This run uses the IHP SG13G2 PDK with a modified .lib file. The gates' delay, capacitance and power values were changed, so the results differ from those of the original IHP SG13G2. The other PDK files (.lef, .gds, wire RC) are unchanged.

## src/rtl/serial_subtractor.sv

```systemverilog
// Bit-serial subtractor: Diff = A - B - Bin, one bit per clock, LSB first.
// Operands are captured on start; Diff/Bout update only at the RUN->DONE edge.
module serial_subtractor #(
    parameter int WIDTH = 4
) (
    input  logic             clk,
    input  logic             rst_n,
    input  logic             start,
    input  logic [WIDTH-1:0] A,
    input  logic [WIDTH-1:0] B,
    input  logic             Bin,
    output logic             busy,
    output logic             done,
    output logic [WIDTH-1:0] Diff,
    output logic             Bout
);

    localparam int CNT_W = $clog2(WIDTH + 1);

    typedef enum logic [1:0] {
        IDLE = 2'd0,
        RUN  = 2'd1,
        DONE = 2'd2
    } state_t;

    state_t             state_q,  state_d;
    logic [WIDTH-1:0]   a_sh_q,   a_sh_d;
    logic [WIDTH-1:0]   b_sh_q,   b_sh_d;
    logic [WIDTH-1:0]   res_sh_q, res_sh_d;
    logic               br_q,     br_d;
    logic [CNT_W-1:0]   cnt_q,    cnt_d;
    logic [WIDTH-1:0]   diff_q,   diff_d;
    logic               bout_q,   bout_d;

    logic               d_bit;
    logic               br_next;
    logic [WIDTH-1:0]   res_next;

    // One full-subtractor slice on the current LSBs of the shift registers.
    assign d_bit    = a_sh_q[0] ^ b_sh_q[0] ^ br_q;
    assign br_next  = (~a_sh_q[0] & b_sh_q[0]) | (~(a_sh_q[0] ^ b_sh_q[0]) & br_q);
    assign res_next = {d_bit, res_sh_q[WIDTH-1:1]};

    always_comb begin
        // NOTE: every variable gets a default first so no path through the case infers a latch.
        state_d  = state_q;
        a_sh_d   = a_sh_q;
        b_sh_d   = b_sh_q;
        res_sh_d = res_sh_q;
        br_d     = br_q;
        cnt_d    = cnt_q;
        diff_d   = diff_q;
        bout_d   = bout_q;

        case (state_q)
            IDLE: begin
                if (start) begin
                    a_sh_d   = A;
                    b_sh_d   = B;
                    br_d     = Bin;
                    res_sh_d = '0;
                    cnt_d    = '0;
                    state_d  = RUN;
                end
            end
            RUN: begin
                a_sh_d   = a_sh_q >> 1;
                b_sh_d   = b_sh_q >> 1;
                res_sh_d = res_next;
                br_d     = br_next;
                cnt_d    = cnt_q + 1'b1;
                // Last bit: publish the completed word so no partial result is ever visible.
                if (cnt_q == CNT_W'(WIDTH - 1)) begin
                    diff_d  = res_next;
                    bout_d  = br_next;
                    state_d = DONE;
                end
            end
            DONE: begin
                state_d = IDLE;
            end
            default: begin
                state_d = IDLE;
            end
        endcase
    end

    // NOTE: sequential state uses non-blocking assignments so all flops update from pre-edge values.
    always_ff @(posedge clk or negedge rst_n) begin
        if (!rst_n) begin
            state_q  <= IDLE;
            a_sh_q   <= '0;
            b_sh_q   <= '0;
            res_sh_q <= '0;
            br_q     <= 1'b0;
            cnt_q    <= '0;
            diff_q   <= '0;
            bout_q   <= 1'b0;
        end else begin
            state_q  <= state_d;
            a_sh_q   <= a_sh_d;
            b_sh_q   <= b_sh_d;
            res_sh_q <= res_sh_d;
            br_q     <= br_d;
            cnt_q    <= cnt_d;
            diff_q   <= diff_d;
            bout_q   <= bout_d;
        end
    end

    assign busy = (state_q == RUN);
    assign done = (state_q == DONE);
    assign Diff = diff_q;
    assign Bout = bout_q;

endmodule

```

## config.mk

```make
export PLATFORM = ihp-sg13g2
export DESIGN_NAME = serial_subtractor
export DESIGN_NICKNAME = d
export VERILOG_FILES = /design/src/rtl/serial_subtractor.sv
export SDC_FILE = /design/constraint.sdc
export NUM_CORES = 1
export LEC_CHECK = 0
export ABC_AREA = 1
export BUFFER_PORTS_ARGS = -buffer_cell sg13g2_buf_2
export CAP_MARGIN = 25
export CORE_AREA = 22 22 85 88
export DETAILED_ROUTE_END_ITERATION = 16
export DIE_AREA = 0 0 107 110
export LIB_FILES = /design/modified/sg13g2_stdcell_typ_1p20V_25C.lib
export PLACE_DENSITY = 0.72
export SYNTH_ARGS = -nofsm -noshare
export SYNTH_HDL_FRONTEND = slang
export SYNTH_SLANG_ARGS = --single-unit
```

## constraint.sdc

```tcl
create_clock -name clk -period 1.5 [get_ports clk]
set_input_delay 0.3 -clock clk [delete_from_list [all_inputs] [get_ports clk]]
set_output_delay 0.3 -clock clk [all_outputs]
set_load 0.005 [all_outputs]
```

## ihp-sg13g2_excerpts/config.mk

```make
# Some lines of ihp-sg13g2/config.mk
# The design's config.mk overrides what is set with ?=.
export DONT_USE_CELLS += \
sg13g2_lgcp_1 \
sg13g2_sighold \
sg13g2_slgcp_1 \
sg13g2_dfrbp_2
export IO_PLACER_V ?= Metal2
export IO_PLACER_H ?= Metal3
export MIN_ROUTING_LAYER    ?= Metal2
export MAX_ROUTING_LAYER    ?= Metal5
```

## ihp-sg13g2_excerpts/tech.lef

```lef
# Some lines of ihp-sg13g2/lef/sg13g2_tech.lef
LAYER Metal1
  TYPE ROUTING ;
  DIRECTION HORIZONTAL ;
  PITCH 0.42 ;
  WIDTH 0.16 ;
END Metal1
LAYER Metal2
  TYPE ROUTING ;
  DIRECTION VERTICAL ;
  PITCH 0.48 ;
  WIDTH 0.20 ;
END Metal2
LAYER Metal3
  TYPE ROUTING ;
  DIRECTION HORIZONTAL ;
  PITCH 0.42 ;
  WIDTH 0.20 ;
END Metal3
LAYER Metal4
  TYPE ROUTING ;
  DIRECTION VERTICAL ;
  PITCH 0.48 ;
  WIDTH 0.20 ;
END Metal4
LAYER Metal5
  TYPE ROUTING ;
  DIRECTION HORIZONTAL ;
  PITCH 0.42 ;
  WIDTH 0.20 ;
END Metal5
# Some lines of ihp-sg13g2/lef/sg13g2_stdcell.lef
SITE CoreSite
  CLASS CORE ;
  SIZE 0.48 BY 3.78 ;
END CoreSite
```

## ihp-sg13g2_excerpts/setRC.tcl

```tcl
# Some lines of ihp-sg13g2/setRC.tcl
# Resistance in kohm and capacitance in pF, per um of wire. Final timing uses extracted values instead.
set_layer_rc -layer Metal2 -resistance 2.53519E-03 -capacitance 1.69121E-04
set_layer_rc -layer Metal3 -resistance 1.54329E-03 -capacitance 1.82832E-04
set_layer_rc -layer Metal4 -resistance 6.31424E-04 -capacitance 1.66454E-04
set_layer_rc -layer Metal5 -resistance 6.84051E-04 -capacitance 8.57431E-05
set_wire_rc -signal -resistance 2.07259E-03 -capacitance 1.73072E-04
set_wire_rc -clock -resistance 2.48603E-03 -capacitance 1.44812E-04
```

## ihp-sg13g2_excerpts/modified/cells.lib

```liberty
/* Modified .lib (not the original IHP SG13G2 values) */
/* Excerpt of the modified library that the flow read. Cells: for some kinds of gate, the type with
   the most total area after synthesis (run 1). Some cells of the worst setup path after synthesis
   (run 1) are included. Some of that path's arcs have their delay table, with only the index points
   near the path's slews and loads. Further tables are examples, with their first few index points
   only. Other cells, attributes and tables are omitted. */
/* /design/modified/sg13g2_stdcell_typ_1p20V_25C.lib (modified) */
library (sg13g2_stdcell_typ_1p20V_25C) {
  delay_model : table_lookup;
  capacitive_load_unit (1,pf);
  leakage_power_unit : "1pW";
  time_unit : "1ns";
  voltage_unit : "1V";
  nom_voltage : 1.2;
  power_lut_template (POWER_7x7ds1) {
    variable_1 : input_transition_time;
    variable_2 : total_output_net_capacitance;
  }
  lu_table_template (TIMING_DELAY_7x7ds1) {
    variable_1 : input_net_transition;
    variable_2 : total_output_net_capacitance;
  }
  power_lut_template (passive_POWER_7x1ds1) {
    variable_1 : input_transition_time;
  }
  cell (sg13g2_a21oi_1) {
    area : 9.072;
    cell_leakage_power : 108.753;
    pin (Y) {
      direction : "output";
      function : "!((A1*A2)+B1)";
      max_capacitance : 0.3;
      timing () {
        related_pin : "A1";
        timing_sense : negative_unate;
        timing_type : combinational;
        cell_rise (TIMING_DELAY_7x7ds1) {
          index_1 ("0.0186, 0.0966, 0.174");
          index_2 ("0.001, 0.0234, 0.039");
          values ( \
            "0.0623906, 0.237675, 0.357419", \
            "0.0966216, 0.280845, 0.401153", \
            "0.11536, 0.317141, 0.43898" \
          );
        }
      }
    }
    pin (A1) {
      direction : "input";
      capacitance : 0.00328517;
    }
    pin (A2) {
      direction : "input";
      capacitance : 0.00332394;
    }
    pin (B1) {
      direction : "input";
      capacitance : 0.00313734;
    }
  }
  cell (sg13g2_buf_2) {
    area : 9.072;
    cell_leakage_power : 172.468;
    pin (X) {
      direction : "output";
      function : "A";
      max_capacitance : 0.6;
      timing () {
        related_pin : "A";
        timing_sense : positive_unate;
        timing_type : combinational;
        cell_rise (TIMING_DELAY_7x7ds1) {
          index_1 ("0.0966, 0.174");
          index_2 ("0.001, 0.0468");
          values ( \
            "0.067326, 0.118601", \
            "0.0847678, 0.137109" \
          );
        }
      }
    }
    pin (A) {
      direction : "input";
      capacitance : 0.00214779;
    }
  }
  cell (sg13g2_dfrbpq_1) {
    area : 48.9888;
    cell_leakage_power : 296.099;
    pin (Q) {
      direction : "output";
      function : "IQ";
      max_capacitance : 0.3;
      timing () {
        related_pin : "CLK";
        timing_sense : non_unate;
        timing_type : rising_edge;
        cell_rise (TIMING_DELAY_7x7ds1) {
          index_1 ("0.0186, 0.0966");
          index_2 ("0.001, 0.0234, 0.039");
          values ( \
            "0.107855, 0.152874, 0.182762", \
            "0.133779, 0.179194, 0.209162" \
          );
        }
      }
    }
    pin (CLK) {
      direction : "input";
      capacitance : 0.00243732;
      internal_power () {
        rise_power (passive_POWER_7x1ds1) {
          index_1 ("0.0186, 0.0966");
          values ( \
            "0.0174539, 0.0168436" \
          );
        }
      }
    }
    pin (D) {
      direction : "input";
      capacitance : 0.00124927;
    }
    pin (RESET_B) {
      direction : "input";
      capacitance : 0.00447626;
    }
    ff (IQ,IQN) {
      clear : "RESET_B'";
      clocked_on : "CLK";
      next_state : "D";
    }
  }
  cell (sg13g2_inv_1) {
    area : 5.4432;
    cell_leakage_power : 59.853;
    pin (Y) {
      direction : "output";
      function : "!(A)";
      max_capacitance : 0.3;
    }
    pin (A) {
      direction : "input";
      capacitance : 0.0026954;
    }
  }
  cell (sg13g2_inv_4) {
    area : 10.8864;
    pin (Y) {
      direction : "output";
      function : "!(A)";
      max_capacitance : 1.2;
      timing () {
        related_pin : "A";
        timing_sense : negative_unate;
        timing_type : combinational;
        cell_fall (TIMING_DELAY_7x7ds1) {
          index_1 ("0.0186, 0.0966");
          index_2 ("0.001, 0.0936, 0.156");
          values ( \
            "0.0216319, 0.095912, 0.142234", \
            "0.0425338, 0.15651, 0.206903" \
          );
        }
      }
    }
    pin (A) {
      direction : "input";
      capacitance : 0.0105478;
    }
  }
  cell (sg13g2_nand2_1) {
    area : 7.2576;
    cell_leakage_power : 71.4961;
    pin (Y) {
      direction : "output";
      function : "!(A*B)";
      max_capacitance : 0.3;
      timing () {
        related_pin : "A";
        timing_sense : negative_unate;
        timing_type : combinational;
        cell_rise (TIMING_DELAY_7x7ds1) {
          index_1 ("0.0186, 0.0966");
          index_2 ("0.001, 0.0234, 0.039");
          values ( \
            "0.0174929, 0.0668824, 0.100174", \
            "0.0336533, 0.099725, 0.134204" \
          );
        }
      }
      internal_power () {
        related_pin : "B";
        rise_power (POWER_7x7ds1) {
          index_1 ("0.0186, 0.0966, 0.174");
          index_2 ("0.001, 0.0234, 0.039");
          values ( \
            "0.00306904, 0.00330117, 0.00326234", \
            "0.00282902, 0.00308699, 0.00309517", \
            "0.00301206, 0.00298997, 0.00304835" \
          );
        }
      }
    }
    pin (A) {
      direction : "input";
      capacitance : 0.00328996;
    }
    pin (B) {
      direction : "input";
      capacitance : 0.00339506;
    }
  }
  cell (sg13g2_nor2_1) {
    area : 7.2576;
    cell_leakage_power : 44.7787;
    pin (Y) {
      direction : "output";
      function : "!(A+B)";
      max_capacitance : 0.3;
    }
    pin (A) {
      direction : "input";
      capacitance : 0.00343597;
    }
    pin (B) {
      direction : "input";
      capacitance : 0.00329854;
    }
  }
  cell (sg13g2_nor2_2) {
    area : 10.8864;
    pin (Y) {
      direction : "output";
      function : "!(A+B)";
      max_capacitance : 0.3;
      timing () {
        related_pin : "B";
        timing_sense : negative_unate;
        timing_type : combinational;
        cell_rise (TIMING_DELAY_7x7ds1) {
          index_1 ("0.0186, 0.0966");
          index_2 ("0.001, 0.0234");
          values ( \
            "0.0291972, 0.0933582", \
            "0.0484898, 0.125247" \
          );
        }
      }
    }
    pin (A) {
      direction : "input";
      capacitance : 0.00655775;
    }
    pin (B) {
      direction : "input";
      capacitance : 0.00633288;
    }
  }
  cell (sg13g2_o21ai_1) {
    area : 9.072;
    cell_leakage_power : 81.0496;
    pin (Y) {
      direction : "output";
      function : "!((A1+A2)*B1)";
      max_capacitance : 0.3;
      timing () {
        related_pin : "A1";
        timing_sense : negative_unate;
        timing_type : combinational;
        cell_rise (TIMING_DELAY_7x7ds1) {
          index_1 ("0.0186, 0.0966");
          index_2 ("0.001, 0.0234, 0.039");
          values ( \
            "0.0695152, 0.232572, 0.344223", \
            "0.0991622, 0.266273, 0.378219" \
          );
        }
      }
      internal_power () {
        related_pin : "B1";
        rise_power (POWER_7x7ds1) {
          index_1 ("0.0186, 0.0966, 0.174");
          index_2 ("0.001, 0.0234, 0.039");
          values ( \
            "0.00210589, 0.0027445, 0.00273502", \
            "0.00191518, 0.002451, 0.00249946", \
            "0.00209956, 0.00227113, 0.00244068" \
          );
        }
      }
    }
    pin (A1) {
      direction : "input";
      capacitance : 0.00337155;
    }
    pin (A2) {
      direction : "input";
      capacitance : 0.0033406;
    }
    pin (B1) {
      direction : "input";
      capacitance : 0.00320963;
    }
  }
  cell (sg13g2_xnor2_1) {
    area : 14.5152;
    cell_leakage_power : 153.866;
    pin (Y) {
      direction : "output";
      function : "!(A^B)";
      max_capacitance : 0.3;
      timing () {
        related_pin : "A";
        timing_sense : non_unate;
        timing_type : combinational;
        cell_rise (TIMING_DELAY_7x7ds1) {
          index_1 ("0.0186, 0.0966");
          index_2 ("0.001, 0.0234");
          values ( \
            "0.0565719, 0.193872", \
            "0.0852153, 0.227326" \
          );
        }
      }
    }
    pin (A) {
      direction : "input";
      capacitance : 0.00460987;
    }
    pin (B) {
      direction : "input";
      capacitance : 0.00417241;
    }
  }
}
```

# results with the modified .lib
* Use of the excerpt's cells after synthesis (run 1)
** Instances and area
- dfrbpq_1 :: number 22, area 1077.8 um^2
- nand2_1 :: number 64, area 464.5 um^2
- o21ai_1 :: number 9, area 81.6 um^2
- inv_1 :: number 10, area 54.4 um^2
- nor2_1 :: number 5, area 36.3 um^2
- inv_4 :: number 3, area 32.7 um^2
- buf_2 :: number 2, area 18.1 um^2
- xnor2_1 :: number 1, area 14.5 um^2
- nor2_2 :: number 1, area 10.9 um^2
- a21oi_1 :: number 1, area 9.1 um^2
- other types (4) :: number 11, area 103.4 um^2
- total :: number 129, area 1903.3 um^2

* Worst setup path after synthesis (run 1), arc by arc
OpenSTA, ideal clock, no wires.
** Launch
- Path type :: register to output
- Launch clock arrival :: 0.0000 ns
** Arcs
- dfrbpq_1 :: pins CLK to Q, transitions rise to rise, input transition 0.0000 ns, output load 0.0242 pF, cell delay 0.1481 ns, output arrival 0.1481 ns
- inv_4 :: pins A to Y, transitions rise to fall, input transition 0.0733 ns, output load 0.0128 pF, cell delay 0.0493 ns, output arrival 0.1974 ns
- nor2_2 :: pins B to Y, transitions fall to rise, input transition 0.0334 ns, output load 0.0223 pF, cell delay 0.0962 ns, output arrival 0.2936 ns
- buf_2 :: pins A to X, transitions rise to rise, input transition 0.1033 ns, output load 0.0356 pF, cell delay 0.1076 ns, output arrival 0.4012 ns
** At the end point
- Data arrival time :: 0.4012 ns
- Data required time :: 1.2000 ns
- Path slack :: 0.7988 ns

# results with the modified .lib
==> impl_metrics.py, run 1 <==
metrics = {
    "logic_synthesis": {
        "synth_area_per_cell_um2": 14.8,
        "synthesis.nets": 141,
        "yosysTopAreaCell": "dfrbpq_1",
        "yosysSeqAreaShare": 0.566,
        "synth-seq-cells": 22,
        "synth_area_mm2": 0.00190,
        "ys_types": 14,
        "netlist_instances": 129,
        "synth_top_area_share": 0.566,
        "yosys_warnings": 1,
        "synth.area.top_cells": "dfrbpq_1, nand2_1, o21ai_1, inv_1, nand3_1",
    },
    "drt": {
        "vias": 840,
        "dr.first_iter.drc_count": 67,
        "drt-metal2-wl_um": 1650,
        "wl_metal3_um": 1330,
        "drc": 0,
        "via_per_inst": 5.28,
        "ant_nets": 0,
        "drt-pass1-iter-count": 4,
        "detail_route.wl_per_cell_um": 19.0,
        "wl_metal4_um": 39,
        "routed_wl_um": 3020,
    },
    "grt": {
        "grt_pass1_vias": 885,
        "grt_pass1_wl_um": 5210,
        "grtUsageTotal": 0.0420,
        "grt-ovfl-total": 0,
        "grt_max_degree": 9,
        "antenna_found_initial": 0,
    },
    "clock_tree": {
        "postCtsSetupRepairBufs": 0,
        "cts_resized": 0,
        "cts_max_level": 2,
        "cts_inserted_buffers": 5,
        "clk_pin_slew_ns": 0.04,
        "clk_path_buf_depth": 2,
        "insertion_delay_ns": 0.14,
        "cts_root_buffer": "buf_2",
        "hold_buffers": 0,
        "cts_tree": "done",
        "cts.sinks": 22,
    },
    "critical_path": {
        "worstSetupStartpointType": "flip-flop",
        "cp.required_ns": 1.20,
        "crit_path_top_delay_cell": "dfrbpq_1",
        "worstPathMaxFanout": 8,
        "critPathKind": "flip-flop to output pin",
        "slowest_delay_ns": 0.17,
        "path_cells": "inv_4 > nor2_2 > buf_2",
        "cp-end-kind": "output pin",
        "arrival_ns": 0.60,
    },
    "timing": {
        "worstMarginPinSlew_ns": 0.159,
        "fin_skew_ns": 0.00924,
        "finalCritPeriodShare": 0.598,
        "grt_setup_unrepaired": "no",
        "final_hold_viol_count": 0,
        "fin_crit_ns": 0.897,
        "drv_fanout": 0,
        "slew_headroom": 0.937,
        "fmax_mhz": 1110,
        "setup-tns-final_ns": 0,
        "setup_violations": 0,
        "final-max-slew-violation-count": 0,
    },
    "flow_run": {
        "max_cap_violations": 0,
    },
    "placement": {
        "place_area_mm2": 0.00210,
        "dp_hpwl_um": 2280,
        "io_buffers": 18,
        "place_congestion": 0.480,
    },
    "die": {
        "initial_core_util": 0.471,
        "core_area_mm2": 0.00404,
        "num_rows": 17,
        "die_area_mm2": 0.0118,
        "ios": 19,
        "well_tap_count": 0,
        "die_w_um": 107,
        "die_h_um": 110,
    },
    "cells_and_area": {
        "final_cell_mix": "nand2_1, buf_2, dfrbpq_1, inv_1, o21ai_1",
        "nNetsFinal": 171,
        "final_common_cell": "nand2_1",
        "drive_gt1_frac": 0.195,
        "final_area_mm2": 0.00216,
        "syn_to_final_growth_pct": 13.3,
        "antenna_cells": 0,
    },
    "run_status": {
        "outcome": "finished clean",
    },
    "pwr": {
        "vdd_drop_max_mv": 7.82,
        "powerDensity_mw_per_mm2": 1290,
        "cellLeakagePower_uw": 0.0896,
    },
    "min_path": {
        "hold_class": "flip-flop to flip-flop",
    },
}
## registers in the layout, indices dropped and copies added, names as in the netlist
name,flops
res_sh_q,3
br_q,1
a_sh_q,4
cnt_q,3
b_sh_q,4
Diff,4
Bout,1
state_q,2
## area by class of cell
class / instances / area, µm²
fillers: 237 / 1890
clock inverters: 2 / 10.9
clock buffers: 5 / 45.4
flip-flops and latches: 22 / 1080
inverters: 14 / 94.3
repair buffers: 25 / 214
multi-input cells: 91 / 713
## worst paths after layout
check                                             from                    end  slack (ns)  cells after the start
worst max-delay path            state_q[0]$_DFFE_PN0P_                   busy        0.60                      3
worst min-delay path                  Bout$_DFFE_PN0P_       Bout$_DFFE_PN0P_        0.20                      2
worst max register to register  state_q[0]$_DFFE_PN0P_    Diff[3]$_DFFE_PN0P_        0.74                      7
worst min register to register        Bout$_DFFE_PN0P_       Bout$_DFFE_PN0P_        0.20                      2
max in group asynchronous                        rst_n    Diff[0]$_DFFE_PN0P_        0.90                      3
min in group asynchronous                        rst_n  b_sh_q[2]$_DFFE_PN0P_        0.30                      1
## Yosys cell counts
library cell,n
nand2_1,64
dfrbpq_1,22
inv_1,10
o21ai_1,9
nand3_1,5
nor2_1,5
inv_4,3
nand2_2,3
buf_2,2
nand2b_1,2
a21oi_1,1
inv_2,1
nor2_2,1
xnor2_1,1
## through the flow
| step | util | setup slack (ns) | total power [µW] | instances | hold WS [ns] |
|---|---|---|---|---|---|
| floorplan | - | 0.799 | 2410 | 129 | 0.190 |
| global placement | 0.520 | 0.663 | 2590 | 152 | 0.196 |
| detailed placement | 0.520 | 0.653 | 2610 | 152 | 0.196 |
| CTS | 0.533 | 0.590 | 2810 | 159 | 0.205 |
| global route | 0.533 | 0.551 | 2930 | 159 | 0.220 |
| finish | 0.533 | 0.603 | 2790 | 159 | 0.205 |
## worst max-delay path, delay by kind of cell, from the launching register on
family	cells	cell delay, ns
flops	1	0.17
buf+inv	2	0.15
simple gates	1	0.14
## layer usage
metal   GRT usage  vias up  share of wire
Metal5          0        -              0
Metal4          0        0          0.013
Metal3     0.0618        8           0.44
Metal2      0.112      360           0.55
Metal1          -      472              -
## where the power goes
group / switching [µW] / internal [µW]
Clock: 117 / 87.4
Sequential: 88.4 / 1790
Combinational: 376 / 334
Total: 581 / 2210
## cells by family (layout without fill, tap and decap cells)
logic type	after synthesis	count (layout)	synth area share
flip-flops	22	22	0.566
AO/OA/AOI/OAI	10	10	0.0477
AND/OR/NAND/NOR	80	80	0.319
buffers and inverters	16	46	0.0591
XOR/XNOR	1	1	0.00763
Power figures use the tool's default switching activity.
==> run 2, diff against run 1 <==
==> constraint.sdc (replaced) <==
create_clock -name clk -period 0.85 [get_ports clk]
set_input_delay 0.17 -clock clk [delete_from_list [all_inputs] [get_ports clk]]
set_output_delay 0.17 -clock clk [all_outputs]
set_load 0.005 [all_outputs]
# results with the modified .lib
==> run 2 against run 1 <==
Sequential power rose by 76%. Via count fell by 1.1%. Hold slack got worse by 0.038 ns. Critical path depth rose by 1. Wire length rose by 2.3%. Worst setup slack got worse by 0.52 ns. Power rose by 77%. Clock power rose by 75%. Highest routed layer unchanged.
==> impl_metrics.py, run 2 (synthesized netlist as in run 1, its figures left out) <==
metrics = {
    "grt": {
        "grtUsageTotal": 0.0412,
        "grt_max_degree": 9,
        "grt_pass1_wl_um": 5210,
        "antenna_found_initial": 0,
        "grt_pass1_vias": 884,
        "grt-ovfl-total": 0,
    },
    "critical_path": {
        "crit_path_top_delay_cell": "dfrbpq_1",
        "cp.required_ns": 0.68,
        "worstSetupStartpointType": "flip-flop",
        "arrival_ns": 0.59,
        "critPathKind": "flip-flop to output pin",
        "worstPathMaxFanout": 8,
        "critPathLaunch": "state_q[0]$_DFFE_PN0P_",
        "cp_common_cell": "buf_2",
        "slowest_delay_ns": 0.17,
        "path_cells": "inv_4 > nor2_2 > buf_2 > buf_2",
        "cp-end-kind": "output pin",
        "reg2reg_from": "state_q[1]$_DFFE_PN0P_",
    },
    "die": {
        "well_tap_count": 0,
        "die_area_mm2": 0.0118,
        "ios": 19,
        "initial_core_util": 0.471,
        "die_h_um": 110,
        "core_area_mm2": 0.00404,
        "num_rows": 17,
        "die_w_um": 107,
    },
    "timing": {
        "fmax_mhz": 1310,
        "fin_skew_ns": 0.00409,
        "slew_headroom": 0.936,
        "fin_crit_ns": 0.764,
        "setup-tns-final_ns": 0,
        "drv_fanout": 0,
        "setup_violations": 0,
        "worstMarginPinSlew_ns": 0.160,
        "grt_setup_unrepaired": "no",
        "finalCritPeriodShare": 0.899,
        "holdWs_ns": 0.167,
        "final-max-slew-violation-count": 0,
        "final_hold_viol_count": 0,
    },
    "pwr": {
        "vdd_drop_max_mv": 19.4,
        "cellLeakagePower_uw": 0.0865,
        "powerDensity_mw_per_mm2": 2280,
    },
    "cells_and_area": {
        "area.sequential_mm2": 0.00108,
        "fill_cells": 253,
        "final_area_mm2": 0.00216,
        "multi_input_area_um2": 713,
        "antenna_cells": 0,
        "final_common_cell": "nand2_1",
        "final_cell_mix": "nand2_1, buf_2, dfrbpq_1, inv_1, o21ai_1",
        "nNetsFinal": 172,
        "drive_gt1_frac": 0.200,
        "syn_to_final_growth_pct": 13.7,
    },
    "clock_tree": {
        "cts_inserted_buffers": 5,
        "hold_buffers": 0,
        "cts.sinks": 22,
        "clk_path_buf_depth": 2,
        "cts_root_buffer": "buf_2",
        "postCtsSetupRepairBufs": 0,
        "cts_tree": "done",
        "cts_max_level": 2,
        "insertion_delay_ns": 0.13,
        "clk_pin_slew_ns": 0.05,
    },
    "min_path": {
        "worstHoldStart": "A[3]",
        "hold_class": "input pin to flip-flop",
    },
    "drt": {
        "via_per_inst": 5.19,
        "detail_route.wl_per_cell_um": 19.3,
        "drc": 0,
        "ant_nets": 0,
        "dr.first_iter.drc_count": 26,
        "drt-pass1-iter-count": 4,
        "routed_wl_um": 3090,
        "vias": 831,
    },
    "placement": {
        "dp_hpwl_um": 2420,
        "io_buffers": 18,
        "place_area_mm2": 0.00211,
        "place_congestion": 0.477,
    },
    "flow_run": {
        "max_cap_violations": 0,
    },
    "run_status": {
        "outcome": "finished clean",
    },
}
==> run 2: path summary, 6_finish.rpt <==
kind | endpoint | slack [ns] | depth (start not counted)
worst max-delay path | busy | 0.09 | 4
worst min-delay path | a_sh_q[3]$_DFFE_PN0P_ | 0.17 | 3
worst max register to register | b_sh_q[2]$_DFFE_PN0P_ | 0.16 | 7
worst min register to register | Diff[3]$_DFFE_PN0P_ | 0.21 | 2
max in group asynchronous | Diff[2]$_DFFE_PN0P_ | 0.47 | 2
min in group asynchronous | b_sh_q[2]$_DFFE_PN0P_ | 0.19 | 1
==> run 2: metal layers <==
layer	wire, µm	share of wire	up-vias	track usage
Metal5	0	0	-	0
Metal4	20	0.0065	0	0
Metal3	1400	0.45	4	0.0688
Metal2	1670	0.54	358	0.0993
Metal1	-	-	469	-
==> run 2: power breakdown <==
part	internal (µW)	switching (µW)	total [µW]
logic	607	662	1270
clock network	154	205	359
registers	3150	155	3310
==> run 2: final cells by class <==
| cell class | count | share of cell area |
|---|---|---|
| Sequential cell | 22 | 0.498 |
| Multi-Input combinational cell | 91 | 0.329 |
| Timing Repair Buffer | 26 | 0.103 |
| Inverter | 14 | 0.0436 |
| Clock buffer | 5 | 0.0210 |
| Clock inverter | 2 | 0.00503 |
==> run 2: through the flow <==
stage          utilization  setup WS [ns]  cells  power (µW)
2_1_floorplan            -          0.253    129        4250
3_3_place_gp         0.521          0.171    153        4580
3_5_place_dp         0.521          0.158    153        4610
4_1_cts              0.535         0.0318    160        4960
5_1_grt              0.536         0.0392    160        5200
6_report             0.536         0.0861    160        4940
==> run 2: critical path, delay by kind of cell, from the launching register on <==
family / cells / cell delay, ns
buf+inv: 3 / 0.22
flops: 1 / 0.17
simple gates: 1 / 0.07
==> run 2: repair_timing <==
action                     in CTS  in global routing
setup endpoints to repair       0                  1
resized for setup               0                  1
hold endpoints to repair        0                  0
==> run 3, diff against run 2 <==
--- a/config.mk
+++ b/config.mk
@@ -5,7 +5,7 @@
 export SDC_FILE = /design/constraint.sdc
 export NUM_CORES = 1
 export LEC_CHECK = 0
-export ABC_AREA = 1
+export ABC_AREA = 0
 export BUFFER_PORTS_ARGS = -buffer_cell sg13g2_buf_2
 export CAP_MARGIN = 25
 export CORE_AREA = 22 22 85 88
# results with the modified .lib
==> run 3 against run 2 <==
Clock skew is 0.00097 ns higher. Worst setup slack improved by 0.047 ns. Highest routed layer unchanged. Largest cell class unchanged. Cell count down 26%. Largest power group unchanged.
==> impl_metrics.py, run 3 <==
metrics = {
    "run_status": {
        "outcome": "finished clean",
    },
    "logic_synthesis": {
        "synth-simple-area-share": 0.100,
        "yosysTopAreaCell": "dfrbpq_1",
        "yosysSeqAreaShare": 0.568,
        "synth.area.top_cells": "dfrbpq_1, mux2_1, o21ai_1, nand3_1, buf_8",
        "synth_area_mm2": 0.00190,
        "synthesis.nets": 102,
        "ys_types": 21,
        "netlist_instances": 90,
        "synth-seq-cells": 22,
        "netlist_top_cells_count": "dfrbpq_1, mux2_1, o21ai_1",
        "ys.flop_type": "dfrbpq_1",
        "synth_area_per_cell_um2": 21.1,
        "synth_top_area_share": 0.568,
        "synth_compound_area_frac": 0.0736,
        "synth_comb_area_leader": "multiplexers",
        "synth_most_common_cell": "dfrbpq_1",
        "yosys.area_share.xor_xnor": 0.0153,
        "yosys_warnings": 1,
        "muxShareOfSynthArea": 0.182,
    },
    "min_path": {
        "hold_class": "input pin to asynchronous set/reset pin",
    },
    "drt": {
        "routed_wl_um": 3100,
        "via_per_inst": 5.92,
        "drc": 0,
        "vias": 704,
        "ant_nets": 0,
        "drt-pass1-iter-count": 4,
        "detail_route.wl_per_cell_um": 26.0,
        "dr.first_iter.drc_count": 40,
    },
    "cells_and_area": {
        "fill_cells": 236,
        "antenna_cells": 0,
        "nNetsFinal": 131,
        "final_common_cell": "buf_2",
        "final_cell_mix": "buf_2, dfrbpq_1, mux2_1, o21ai_1",
        "drive_gt1_frac": 0.218,
        "syn_to_final_growth_pct": 10.9,
    },
    "die": {
        "well_tap_count": 0,
        "num_rows": 17,
        "die_w_um": 107,
        "die_h_um": 110,
        "ios": 19,
        "initial_core_util": 0.469,
        "die_area_mm2": 0.0118,
        "core_area_mm2": 0.00404,
    },
    "timing": {
        "worstMarginPinSlew_ns": 0.147,
        "final-max-slew-violation-count": 0,
        "drv_fanout": 0,
        "fin_crit_ns": 0.717,
        "setup-tns-final_ns": 0,
        "slew_headroom": 0.941,
        "fin_skew_ns": 0.00506,
        "setup_violations": 0,
        "finalCritPeriodShare": 0.844,
        "fmax_mhz": 1390,
        "grt_setup_unrepaired": "no",
        "final_hold_viol_count": 0,
    },
    "placement": {
        "io_buffers": 18,
        "place_congestion": 0.476,
        "dp_hpwl_um": 2430,
    },
    "grt": {
        "grt_pass1_wl_um": 5010,
        "antenna_found_initial": 0,
        "grt_max_degree": 9,
        "grt-ovfl-total": 0,
        "grtUsageTotal": 0.0412,
        "grt_pass1_vias": 745,
    },
    "critical_path": {
        "r2r-end": "cnt_q[0]$_DFFE_PN0P_",
        "critPathBufInv": 2,
        "reg2reg_from": "state_q[1]$_DFFE_PN0P_",
        "slowest_delay_ns": 0.18,
        "critPathKind": "flip-flop to flip-flop",
        "cp_common_cell": "buf_1",
        "crit_path_top_delay_cell": "dfrbpq_1",
        "arrival_ns": 0.76,
        "cp.required_ns": 0.89,
        "worstPathMaxFanout": 8,
        "critPathTopFamily": "buffers and inverters",
        "worstSetupStartpointType": "flip-flop",
        "worstRegToRegCells": 5,
        "r2r_setup_slack_ns": 0.13,
        "cp-end-kind": "flip-flop",
        "path_cells": "nand2b_1 > buf_1 > buf_1 > nand3_1 > o21ai_1",
    },
    "clock_tree": {
        "cts_tree": "done",
        "cts.sinks": 22,
        "clk_path_buf_depth": 2,
        "cts_resized": 0,
        "clk_pin_slew_ns": 0.05,
        "cts_max_level": 2,
        "hold_buffers": 0,
        "cts_root_buffer": "buf_2",
        "insertion_delay_ns": 0.13,
        "cts_inserted_buffers": 5,
        "postCtsSetupRepairBufs": 0,
    },
    "pwr": {
        "powerDensity_mw_per_mm2": 2310,
        "cellLeakagePower_uw": 0.0906,
        "power.total_uw": 4850,
        "vdd_drop_max_mv": 24.1,
    },
    "flow_run": {
        "max_cap_violations": 0,
    },
}
-- run 3: final cells by class --
type	instances	area, µm²	share of cell area
sequential	22	1080	0.513
multi-input combinational	57	704	0.335
timing repair buffer	26	221	0.105
clock buffer	5	45.4	0.0216
inverter	7	43.5	0.0207
clock inverter	2	10.9	0.00518
-- run 3: worst max path at each step --
stage	end	start	slack (ns)	depth (start not counted)
2_1_floorplan	Bout$_DFFE_PN0P_	cnt_q[0]$_DFFE_PN0P_	0.24	4
3_3_place_gp	br_q$_DFFE_PN0P_	start	0.15	4
3_5_place_dp	cnt_q[0]$_DFFE_PN0P_	state_q[1]$_DFFE_PN0P_	0.14	5
4_1_cts	cnt_q[0]$_DFFE_PN0P_	state_q[1]$_DFFE_PN0P_	0.13	5
5_1_grt	cnt_q[0]$_DFFE_PN0P_	state_q[1]$_DFFE_PN0P_	0.04	5
6_report	cnt_q[0]$_DFFE_PN0P_	state_q[1]$_DFFE_PN0P_	0.13	5
-- run 3: power breakdown --
part	switching, µW	internal, µW	total (µW)
registers	209	3140	3340
logic	430	723	1150
clock network	201	154	355
total	839	4010	4850
-- run 3: cells by family (layout without fill, tap and decap cells) --
logic type,count (synthesis),in the layout
DFF,22,22
and+or+nand+nor,21,21
muxes,19,19
xor gates and xnor gates,2,2
AOI/OAI and AO/OA,15,15
buffers and inverters,11,40
-- run 3: stage by stage --
stage          instances  setup slack (ns)  hold slack, ns   util  instance area [µm²]
2_1_floorplan         90             0.244           0.195      -                 1900
3_3_place_gp         112             0.148           0.213  0.507                 2050
3_5_place_dp         112             0.140           0.208  0.507                 2050
4_1_cts              119             0.132           0.186  0.520                 2100
5_1_grt              119            0.0414           0.180  0.520                 2100
6_report             119             0.133           0.191  0.520                 2100
-- run 3: worst register-to-register path, stage by stage, from the launching register on --
cell,delay (ns)
dfrbpq_1,0.18
nand2b_1,0.09
buf_1,0.11
buf_1,0.12
nand3_1,0.08
o21ai_1,0.05
-- run 3: routing by layer --
layer   wire length [µm]  track usage  vias up  part of all wire
Metal3              1320       0.0624       13              0.43
Metal4                40            0        0             0.013
Metal1                 -            -      385                 -
Metal2              1730        0.107      306              0.56
Metal5                 0            0        -                 0
